[src/rtl/cpu_types_pkg.sv]
// Shared CPU types: machine word, fetch FSM states and PC step.
// No logic; pure declarations plus a word-alignment helper.
// No flow control of its own.
package cpu_types_pkg;

    typedef logic [31:0] word_t;

    typedef enum logic [1:0] {
        RUN    = 2'd0,
        DRAIN  = 2'd1,
        HALTED = 2'd2
    } fetch_state_t;

    localparam word_t PC_STEP = 32'd4;

    function automatic word_t word_align(input word_t addr);
        return addr & ~word_t'(3);
    endfunction

endpackage

[src/rtl/fetch_unit.sv]
// Fetch driver: reads imem at pc_out, advances or redirects the PC, buffers one instruction for decode.
// Latency: instr_valid rises the cycle after ihit; pc_next/pcWEN/imemREN are combinational.
// Backpressure: imemREN drops while the buffer is full and id_ready is low. FETCH_STALL_COUNT_EN adds stall_count.
module fetch_unit
    import cpu_types_pkg::*;
#(
    parameter word_t PC_INIT = 32'h0000_0000
) (
    input  logic        CLK,
    input  logic        RST,
    input  word_t       pc_out,
    output word_t       pc_next,
    output logic        pcWEN,
    output logic        imemREN,
    output logic [31:0] imemaddr,
    input  logic        ihit,
    input  logic [31:0] imemload,
    output logic [31:0] instr_out,
    output logic [31:0] instr_pc,
    output logic        instr_valid,
    input  logic        id_ready,
    input  logic        redirect,
    input  logic [31:0] redirect_addr,
    input  logic        halt
`ifdef FETCH_STALL_COUNT_EN
    ,
    output logic [31:0] stall_count
`endif
);

    fetch_state_t state_q, state_d;
    logic         buffer_free;
    logic         redir_take;
    logic         accept;
    logic         consume;

    always_comb begin
        buffer_free = !instr_valid || id_ready;
        redir_take  = !RST && redirect && (state_q != HALTED);
        imemREN     = !RST && (state_q == RUN) && buffer_free && !redirect;
        accept      = imemREN && ihit;
        consume     = instr_valid && id_ready;
        imemaddr    = pc_out;
    end

    always_comb begin
        state_d = state_q;
        pcWEN   = 1'b0;
        pc_next = pc_out;
        if (RST) begin
            pc_next = PC_INIT;
        end else begin
            // Redirect outranks accept; imemREN already excludes the overlap in RUN.
            if (redir_take) begin
                pcWEN   = 1'b1;
                pc_next = word_align(redirect_addr);
            end else if (accept) begin
                pcWEN   = 1'b1;
                pc_next = pc_out + PC_STEP;
            end
            case (state_q)
                RUN: begin
                    if (!redir_take && halt)
                        state_d = (instr_valid && !id_ready) ? DRAIN : HALTED;
                end
                DRAIN: begin
                    if (redir_take || consume || !instr_valid)
                        state_d = HALTED;
                end
                HALTED:  state_d = HALTED;
                default: state_d = RUN;
            endcase
        end
    end

    always_ff @(posedge CLK) begin
        if (RST)
            state_q <= RUN;
        else
            state_q <= state_d;
    end

    always_ff @(posedge CLK) begin
        if (RST) begin
            instr_out   <= '0;
            instr_pc    <= '0;
            instr_valid <= 1'b0;
        end else if (redir_take) begin
            instr_valid <= 1'b0;
        end else if (accept) begin
            instr_out   <= imemload;
            instr_pc    <= pc_out;
            instr_valid <= 1'b1;
        end else if (consume) begin
            instr_valid <= 1'b0;
        end
    end

`ifdef FETCH_STALL_COUNT_EN
    always_ff @(posedge CLK) begin
        if (RST)
            stall_count <= '0;
        else if (imemREN && !ihit && (stall_count != 32'hFFFF_FFFF))
            stall_count <= stall_count + 32'd1;
    end
`endif

endmodule
[config.mk]
export PLATFORM = asap7
export DESIGN_NAME = fetch_unit
export DESIGN_NICKNAME = d
export VERILOG_FILES = /design/src/rtl/cpu_types_pkg.sv /design/src/rtl/fetch_unit.sv
export SDC_FILE = /design/constraint.sdc
export NUM_CORES = 1
export LEC_CHECK = 0
export BUFFER_PORTS_ARGS = -buffer_cell BUFx2_ASAP7_75t_R
export CORE_ASPECT_RATIO = 1.2
export CORE_MARGIN = 1.2
export CORE_UTILIZATION = 44
export CORNER = WC
export CTS_CLUSTER_DIAMETER = 10
export DETAILED_ROUTE_END_ITERATION = 12
export GPL_TIMING_DRIVEN = 0
export PLACE_DENSITY = 0.79
export SLEW_MARGIN = 20
export SYNTH_ARGS = -nofsm -noshare
export SYNTH_HDL_FRONTEND = slang
export SYNTH_SLANG_ARGS = --single-unit
[constraint.sdc]
# times in ps, capacitances in fF
create_clock -name CLK -period 450 [get_ports CLK]
set_input_delay 22.5 -clock CLK [delete_from_list [all_inputs] [get_ports CLK]]
set_output_delay 22.5 -clock CLK [all_outputs]
set_load 5 [all_outputs]
==> results of run 1 <==
## cell type report
cell class | count | share of cell area
multi-input combinational | 250 | 0.330
timing repair buffer | 288 | 0.254
sequential | 67 | 0.217
buffer | 132 | 0.114
inverter | 71 | 0.0347
tap | 94 | 0.0305
clock buffer | 11 | 0.0164
clock inverter | 3 | 0.00276
## per-stage QoR
step	area, um2	TNS (ps)	util
global route	89.8	-3113	0.662
floorplan	61.0	-5.68	-
CTS	87.2	-2530	0.642
global placement	80.5	-915	0.593
finish	89.8	-2475	0.662
detailed placement	80.5	-842	0.593
## state kept, by name (all words and copies together) (netlist names)
register / cells
state_q: 2
instr_pc: 32
instr_valid: 1
instr_out: 32
## path summary, 6_finish.rpt
path / start / endpoint / slack [ps] / depth (start not counted)
setup / recovery: instr_valid$_SDFFE_PP0P_ / pc_next[28] / -102 / 8
hold / removal: pc_out[0] / instr_pc[0]$_SDFFE_PP0P_ / 7 / 3
setup reg to reg: instr_valid$_SDFFE_PP0P_ / instr_pc[13]$_SDFFE_PP0P_ / -4 / 10
hold reg to reg: instr_pc[2]$_SDFFE_PP0P_ / instr_pc[2]$_SDFFE_PP0P_ / 125 / 3
## routing by layer
layer  wire length (um)  global-route usage  up-vias
M7                    0                   0        -
M6                    0                   0        0
M5                  138              0.0523        0
M4                  235              0.0563      145
M3                  862               0.211      473
M2                  606               0.205     3007
M1                    -                   -     2274
## synth_stat cells, types with 7 or more instances
library cell	n	area (um2)
BUFx2	132	9.62
AND2x2	9	0.787
XOR2x2	17	2.73
AO21x1	65	5.69
OA211x2	64	7.46
XOR2x1	8	1.40
INVx1	71	3.11
AO22x1	23	3.02
AND3x1	15	1.31
DFFHQNx1	67	19.5
AND5x1	7	0.816
AND4x1	14	1.43
## where the power goes
part	internal [W]	total, W	switching [W]
clock	0.0000513	0.000101	0.0000498
sequential	0.000148	0.000151	0.00000202
combinational	0.0000675	0.000140	0.0000710
total	0.000267	0.000391	0.000123
## worst register-to-register path, stage delays in order, from the launching register on
cell and delay (ps):
DFFHQNx1 84, OR2x2 44, AND5x2 43, BUFx2 39, BUFx6f 28, BUFx6f 31, BUFx6f 31, BUFx2 36
AO21x1 32, OA211x2 52, BUFx2 30
## kinds of logic (layout without fill, tap and decap cells)
kind of cell,after synthesis,in the layout,synth area share
buffers and inverters,204,505,0.211
AOI/OAI and AO/OA,163,163,0.289
DFF,67,67,0.321
and+or+nand+nor,58,58,0.101
xor gates and xnor gates,29,29,0.0783
## cell usage in the layout (no fill, tap or decap), types with 2 or more instances in the layout
master / instances
BUFx2: 370
NAND2x2: 2
NAND2x1: 4
AO21x1: 65
AND5x2: 7
XNOR2x2: 4
AND3x1: 14
AND2x2: 7
BUFx3: 20
AND4x1: 14
BUFx4: 9
AOI21x1: 2
OR2x2: 2
AND2x4: 2
INVx1: 70
AO22x1: 12
DFFHQNx1: 67
XOR2x2: 17
AND5x1: 3
BUFx6f: 30
OA211x2: 64
XOR2x1: 8
INVx3: 2
AO22x2: 17
## what timing repair did
| action | 4_1_cts | 5_1_grt |
|---|---|---|
| setup endpoints to repair | 75 | 42 |
| pin swaps | 39 | 15 |
| hold buffers | 15 | 25 |
| hold endpoints to repair | 12 | 25 |
| resized for setup | 95 | 22 |
| gates cloned | 1 | 0 |
| setup buffers | 14 | 3 |
==> qor.txt, run 1 <==
status -> finished, violations left
failing checks -> negative setup slack
clock tree from TritonCTS -> built
global-route wire length before repair -> 2760 um
Area Growth Syn to Fin -> 47.5%
Die W -> 13.1 um
total power -> 0.000391 W
CP cell instances -> OR2x2 > AND5x2 > AND4x1 > BUFx6f > AND4x1 > XOR2x2 > AO22x2 > BUFx6f
Clock Path Buffers -> 2
asr flop ratio synth -> 0
vias -> 5899
Leakage Power -> 1310 nW
maximum VDD drop -> 2.39 mV
period utilization -> 1.23
delay-heaviest family, CP -> simple AND/OR/NAND/NOR gates
RSZ-0062 raised after global routing -> true
Max Fclk -> 1.81 GHz
Initial Util -> 0.449
register area share after synthesis -> 0.321
Layout fillers -> 724
syn_area_per_cell -> 0.117 um2
Hold Fails Final Rpt -> 0
synth unique cells -> 24
detailed placer's ending HPWL -> 1420 um
Vias/cell -> 6.44
Final WS setup -> -102 ps
GRT Total Usage -> 0.107
worst-path fanout max -> 8
WHS -> 7.07 ps
FF+latch area -> 19.5 um2
Port Buffers -> 230
First-pass DRT Iterations -> 4
final setup fails -> 35
Slew @ Worst Pin -> 83.3 ps
vias in the first global route -> 5678
Crit Path Category -> reg -> out
routed wire length -> 1840 um
pre-CTS WS -> -52.6 ps
share of cells above drive strength 1 -> 0.681
Tmin final -> 552 ps
ANT nets after route -> 0
CP Data Arrival Time -> 530 ps
nets -> 921
total CTS buffers -> 9
Max Cap Viol -> 0
DIE AREA -> 201 um2
Post-Syn Nets -> 623
drt drc -> 0
Clk Latency, worst-skew pair -> 91 ps
gpl congestion -> 0.596
number of H-tree levels -> 3
area of the multi-input gates -> 29.6 um2
largest net degree at the start of global routing -> 12
Remaining Overflow, GRT -> 0
Root Buffer Master -> BUFx4
Antenna Cells -> 0
CP bufs+invs -> 2
max incr delay on CP -> 83 ps
I/O pin total -> 233
row count -> 47
Slew HR -> 0.740
Hold Crit Class -> in -> reg
fin cells -> 916
DRT iter0 DRCs -> 105
Cell Count Post-Placement -> 845
average routed wire per standard cell -> 2.01 um
Critical Path End Type -> output pin
critical path's slowest cell -> DFFHQNx1
skew final -> 4.85 ps
Worst setup SP type -> flop
Placeable Area -> 136 um2
WP data required -> 428 ps
power density cells -> 4360 nW/um2
top_reg_cell synth -> DFFHQNx1
Yosys Warn Count -> 1
Sink Count -> 67
register bit total from synthesis -> 67
Final Max Tran Viols -> 0
Die H -> 15.3 um
mapped cell area -> 60.9 um2
clock-pin transition on the worst setup and hold timing paths -> 35 ps
Gate Count Post-Synth -> 521
Power figures use the tool's default switching activity.
==> run 2: changes to the inputs <==
Settings changed: PLACE_DENSITY 0.79 to unset, PLACE_DENSITY_LB_ADDON set to 0.15.
==> run 2 against run 1 <==
Setup slack improved by 0.74 ps. Count of clock-buffer cells in the layout rose by 1. Critical path depth did not move. Die area did not move. Fmax rose by 0.13%. Core utilization rose by 1.5 points. The run still ends with negative setup slack unresolved. Design area rose by 2.3%. Global-route usage fell by 0.093 points. Total power rose by 8.8%. Sequential share of layout area fell by 0.48 points.
==> qor.txt, run 2 (synthesized netlist as in run 1, its figures left out) <==
routed wire length -> 1830 um (-0.71%)
Final WS setup -> -102 ps (+0.743 ps)
Area Growth Syn to Fin -> 50.8%
power density cells -> 4630 nW/um2 (+6.4%)
number of H-tree levels -> 3 (unchanged)
Area after DPL -> 80.5 um2 (unchanged)
critical path's slowest cell -> DFFHQNx1
vias -> 5867 (-0.54%)
Max Cap Viol -> 0 (unchanged)
Clock Path Buffers -> 2 (unchanged)
Sink Count -> 67 (unchanged)
largest net degree at the start of global routing -> 14 (+2)
Hold Fails Final Rpt -> 0 (unchanged)
maximum VDD drop -> 3.52 mV (+48%)
R2R depth -> 11 (+1)
final setup fails -> 39 (+11%)
crit path to -> pc_next[31]
average routed wire per standard cell -> 2.00 um (-0.81%)
gpl congestion -> 0.570 (-4.4%)
TNS Setup -> -2752 ps (-278 ps)
min-delay src -> imemload[6]
CP startpoint -> instr_valid$_SDFFE_PP0P_
I/O pin total -> 233 (unchanged)
DIE AREA -> 201 um2 (unchanged)
nets -> 920 (-0.11%)
Port Buffers -> 230 (unchanged)
clock-pin transition on the worst setup and hold timing paths -> 37 ps (+2 ps)
most frequent cells in the layout -> BUFx2 (360), INVx1 (70), DFFHQNx1 (67)
Final Max Tran Viols -> 0 (unchanged)
RSZ-0062 raised after global routing -> true
clock tree from TritonCTS -> built
Root Buffer Master -> BUFx4
Tmin final -> 552 ps (-0.743 ps)
FF+latch area -> 19.5 um2 (unchanged)
total CTS buffers -> 9 (unchanged)
Worst setup SP type -> flop
period utilization -> 1.23 (-0.00165)
skew final -> 5.28 ps (+0.426 ps)
DRT iter0 DRCs -> 60 (-43%)
share of cells above drive strength 1 -> 0.684 (+0.00282)
CP Data Arrival Time -> 529 ps (about the same)
Crit Path Category -> reg -> out
global-route wire length before repair -> 2750 um (-0.29%)
worst-path fanout max -> 6 (-2)
area of the multi-input gates -> 29.8 um2 (+0.59%)
vias in the first global route -> 5625 (-0.93%)
pre-CTS WS -> -54.8 ps (-2.26 ps)
CP cell instances -> OR2x2 > AND5x2 > AND4x1 > BUFx6f > AND4x1 > XOR2x1 > AO22x2 > BUFx6f
Hold Crit Class -> in -> reg
status -> finished, violations left
GRT Total Usage -> 0.106 (-0.000929)
design area -> 91.9 um2 (+2.3%)
Die W -> 13.1 um (unchanged)
Leakage Power -> 1360 nW (+4.5%)
row count -> 47 (unchanged)
Slew HR -> 0.701 (-0.0390)
Slew @ Worst Pin -> 95.8 ps (+12.5 ps)
failing checks -> negative setup slack
Top Registers -> instr_out x32, instr_pc x32, state_q x2
WP data required -> 428 ps (about the same)
drt drc -> 0 (unchanged)
ANT nets after route -> 0 (unchanged)
most common cell after layout, fill and taps aside -> BUFx2
Die H -> 15.3 um (unchanged)
detailed placer's ending HPWL -> 1400 um (-1.3%)
reg2reg end -> instr_pc[12]$_SDFFE_PP0P_
r2r setup slk -> -22 ps (-18 ps)
Max Fclk -> 1.81 GHz (+0.13%)
Placeable Area -> 136 um2 (unchanged)
Layout fillers -> 760 (+5.0%)
Vias/cell -> 6.40 (-0.65%)
Initial Util -> 0.449 (unchanged)
Remaining Overflow, GRT -> 0 (unchanged)
First-pass DRT Iterations -> 4 (unchanged)
max incr delay on CP -> 85 ps (about the same)
Critical Path End Type -> output pin
WHS -> 4.65 ps (-2.42 ps)
Worst R2R Start -> instr_valid$_SDFFE_PP0P_
Clk Latency, worst-skew pair -> 92 ps (about the same)
Antenna Cells -> 0 (unchanged)
run 2: changes by cell type in the layout (fill, tap and decap cells not counted), sizes merged:
cell	change
CKINVDC	+1
run 2: per-layer routing:
metal	vias to the layer above	routed length, um	global-route usage
M2	2993	627	0.204
M4	163	177	0.0394
M7	-	0	0
M1	2274	-	-
M6	0	0	0
M3	437	876	0.218
M5	0	149	0.0560
run 2: power by group:
part           internal (W)  leakage, nW  switching, W
Clock             0.0000746         45.4     0.0000583
Sequential         0.000148          177    0.00000202
Combinational     0.0000700         1140     0.0000714
run 2: how the worst min path moves through the flow:
| stage | endpoint | slack, ps | depth (start not counted) |
|---|---|---|---|
| CTS | instr_out[20]$_SDFFE_PP0P_ | 0.009 | 3 |
| floorplan | state_q[1]$_SDFFE_PP0P_ | 14 | 1 |
| detailed placement | state_q[1]$_SDFFE_PP0P_ | 46 | 2 |
| global route | instr_out[6]$_SDFFE_PP0P_ | 0.8 | 3 |
| global placement | state_q[1]$_SDFFE_PP0P_ | 46 | 2 |
| finish | instr_out[6]$_SDFFE_PP0P_ | 5 | 3 |
run 2: final cells by class:
cell class | instances | share of cell area
multi-input cells | 250 | 0.324
repair buffers | 288 | 0.254
flip-flops and latches | 67 | 0.213
plain buffers | 131 | 0.117
inverters | 71 | 0.0340
well taps | 94 | 0.0298
clock buffers | 12 | 0.0217
clock inverters | 4 | 0.00651
run 2: timing repair:
action                                  CTS  global route
pin swaps                                41            12
setup buffers                            15             4
cloned                                    1             1
hold endpoints to repair                 14            20
endpoints found under the setup margin   83            92
gates resized for setup                  96            54
hold buffers                             17            20
run 2: worst max-delay path: cells and delay by family, from the launching register on:
kind	cells	cell delay (ps)
and+or+nand+nor	4	208
DFF	1	85
buffers and inverters	2	64
xor gates and xnor gates	1	40
AOI/OAI and AO/OA	1	37
run 2: per-stage QoR:
stage | utilization | instances | power [W]
after floorplan | - | 521 | 0.000240
after global placement | 0.593 | 845 | 0.000280
after global routing | 0.677 | 917 | 0.000437
after detailed placement | 0.593 | 845 | 0.000281
after CTS | 0.651 | 893 | 0.000419
final | 0.677 | 917 | 0.000426
==> run 3: changes to the inputs <==
Settings changed: CORE_UTILIZATION 44 to 40.
==> run 3 against run 2 <==
The run still ends with negative setup slack unresolved. Core utilization down 5.2 points. Fmax down 1.5%. Non-clock buffer count up 6. Design area up 0.70%. Register-to-register slack better by 23 ps.
==> qor.txt, run 3 (synthesized netlist as in run 1, its figures left out) <==
status -> finished, violations left
failing checks -> negative setup slack
skew final -> 5.14 ps (-0.139 ps)
CP Data Arrival Time -> 538 ps (+8 ps)
vias -> 5866 (-0.017%)
Root Buffer Master -> BUFx4
drt drc -> 0 (unchanged)
routed wire length -> 1870 um (+2.3%)
Critical Path End Type -> output pin
period utilization -> 1.24 (+0.0187)
Final WS setup -> -110 ps (-8.42 ps)
final setup fails -> 34 (-13%)
vias in the first global route -> 5688 (+1.1%)
average routed wire per standard cell -> 2.02 um (+1.2%)
share of cells above drive strength 1 -> 0.685 (+0.00108)
delay-heaviest family, CP -> simple AND/OR/NAND/NOR gates
pre-CTS WS -> -54.9 ps (-0.0317 ps)
Slew HR -> 0.753 (+0.0521)
Max Cap Viol -> 0 (unchanged)
Area Growth Syn to Fin -> 51.9%
WP data required -> 428 ps (about the same)
Top Registers -> instr_out x32, instr_pc x32, state_q x2
DIE AREA -> 218 um2 (+8.3%)
max incr delay on CP -> 87 ps (+2 ps)
clock-pin transition on the worst setup and hold timing paths -> 36 ps (about the same)
Vias/cell -> 6.33 (-1.1%)
Hold Crit Class -> in -> reg
largest net degree at the start of global routing -> 14 (unchanged)
GRT Total Usage -> 0.100 (-0.00575)
power density cells -> 4590 nW/um2 (-1.1%)
Die W -> 13.7 um (+4.0%)
most frequent cells in the layout -> BUFx2 (366), INVx1 (70), DFFHQNx1 (67)
Tmin final -> 560 ps (+8.42 ps)
ANT nets after route -> 0 (unchanged)
Clk Latency, worst-skew pair -> 92 ps (about the same)
Clock Path Buffers -> 2 (unchanged)
gpl congestion -> 0.571 (+0.32%)
Crit Path Category -> reg -> out
Hold Fails Final Rpt -> 0 (unchanged)
total CTS buffers -> 9 (unchanged)
RSZ-0062 raised after global routing -> true
Max Fclk -> 1.79 GHz (-1.5%)
I/O pin total -> 233 (unchanged)
DRT iter0 DRCs -> 107 (+78%)
total power -> 0.000424 W (-0.37%)
most common cell after layout, fill and taps aside -> BUFx2
Placeable Area -> 148 um2 (+9.0%)
Final Max Tran Viols -> 0 (unchanged)
Antenna Cells -> 0 (unchanged)
Slew @ Worst Pin -> 79.1 ps (-16.7 ps)
Worst setup SP type -> flop
Initial Util -> 0.412 (-0.0370)
number of H-tree levels -> 3 (unchanged)
critical path's slowest cell -> DFFHQNx1
CP cell instances -> OR2x2 > AND5x2 > AND4x1 > BUFx6f > AND5x2 > XOR2x1 > AO22x2 > BUFx6f
global-route wire length before repair -> 2740 um (-0.33%)
nets -> 926 (+0.65%)
Port Buffers -> 230 (unchanged)
maximum VDD drop -> 4.04 mV (+15%)
Sink Count -> 67 (unchanged)
detailed placer's ending HPWL -> 1450 um (+3.5%)
First-pass DRT Iterations -> 2 (-2)
Leakage Power -> 1370 nW (+0.70%)
Remaining Overflow, GRT -> 0 (unchanged)
CP bufs+invs -> 2 (unchanged)
WHS -> 7.42 ps (+2.77 ps)
Die H -> 15.9 um (+4.1%)
row count -> 49 (+4.3%)
clock tree from TritonCTS -> built
worst-path fanout max -> 6 (unchanged)
==> run 3: cell types whose count changed in the layout (fill, tap and decap cells not counted), sizes merged <==
cell / before / now
BUF: 431 / 437
==> run 3: tightest hold or removal path: cells and delay by family <==
kind / cells / cell delay [ps]
AOI/OAI and AO/OA: 1 / 36
and+or+nand+nor: 1 / 34
buffers and inverters: 1 / 31
==> run 3: final timing paths <==
check / from / endpoint / slack [ps] / depth (start not counted)
max: instr_valid$_SDFFE_PP0P_ / pc_next[25] / -110 / 8
min: ihit / instr_valid$_SDFFE_PP0P_ / 7 / 3
max reg2reg: instr_valid$_SDFFE_PP0P_ / instr_pc[18]$_SDFFE_PP0P_ / 1 / 10
min reg2reg: instr_pc[2]$_SDFFE_PP0P_ / instr_pc[2]$_SDFFE_PP0P_ / 124 / 3
==> run 3: cell type report <==
cell class / count / area [um2]
Inverter: 71 / 3.12
Tap cell: 98 / 2.86
Sequential cell: 67 / 19.5
Timing Repair Buffer: 295 / 23.9
Multi-Input combinational cell: 250 / 29.7
Buffer: 130 / 10.8
Clock buffer: 12 / 2.00
Clock inverter: 4 / 0.598
Fill cell: 817 / 55.4
==> run 3: report_power, final <==
group | internal (W) | leakage, nW | switching (W) | total (W)
Combinational | 0.0000696 | 1150 | 0.0000714 | 0.000142
Sequential | 0.000148 | 177 | 0.00000201 | 0.000150
Clock | 0.0000746 | 45.4 | 0.0000570 | 0.000132
==> run 3: metrics by stage <==
step / cell area (um2) / cells / TNS (ps) / util
after floorplan: 61.0 / 521 / -5.68 / -
after global placement: 80.6 / 849 / -1018 / 0.545
after detailed placement: 80.6 / 849 / -1040 / 0.545
after CTS: 88.7 / 903 / -2735 / 0.600
after global routing: 92.5 / 927 / -3439 / 0.626
final: 92.5 / 927 / -2826 / 0.626
==> run 3: layer usage <==
| metal | track usage | wire length, um | vias up |
|---|---|---|---|
| M1 | - | - | 2286 |
| M2 | 0.192 | 624 | 3022 |
| M3 | 0.202 | 871 | 413 |
| M4 | 0.0545 | 231 | 145 |
| M5 | 0.0425 | 144 | 0 |
| M6 | 0 | 0 | 0 |
| M7 | 0 | 0 | - |
==> run 3: repair_timing <==
item / in CTS / in global routing
gates cloned: 1 / 1
endpoints found under the hold margin: 19 / 18
setup buffers: 15 / 7
pin swaps: 36 / 16
resized for setup: 97 / 54
hold buffers: 23 / 18
endpoints found under the setup margin: 83 / 91
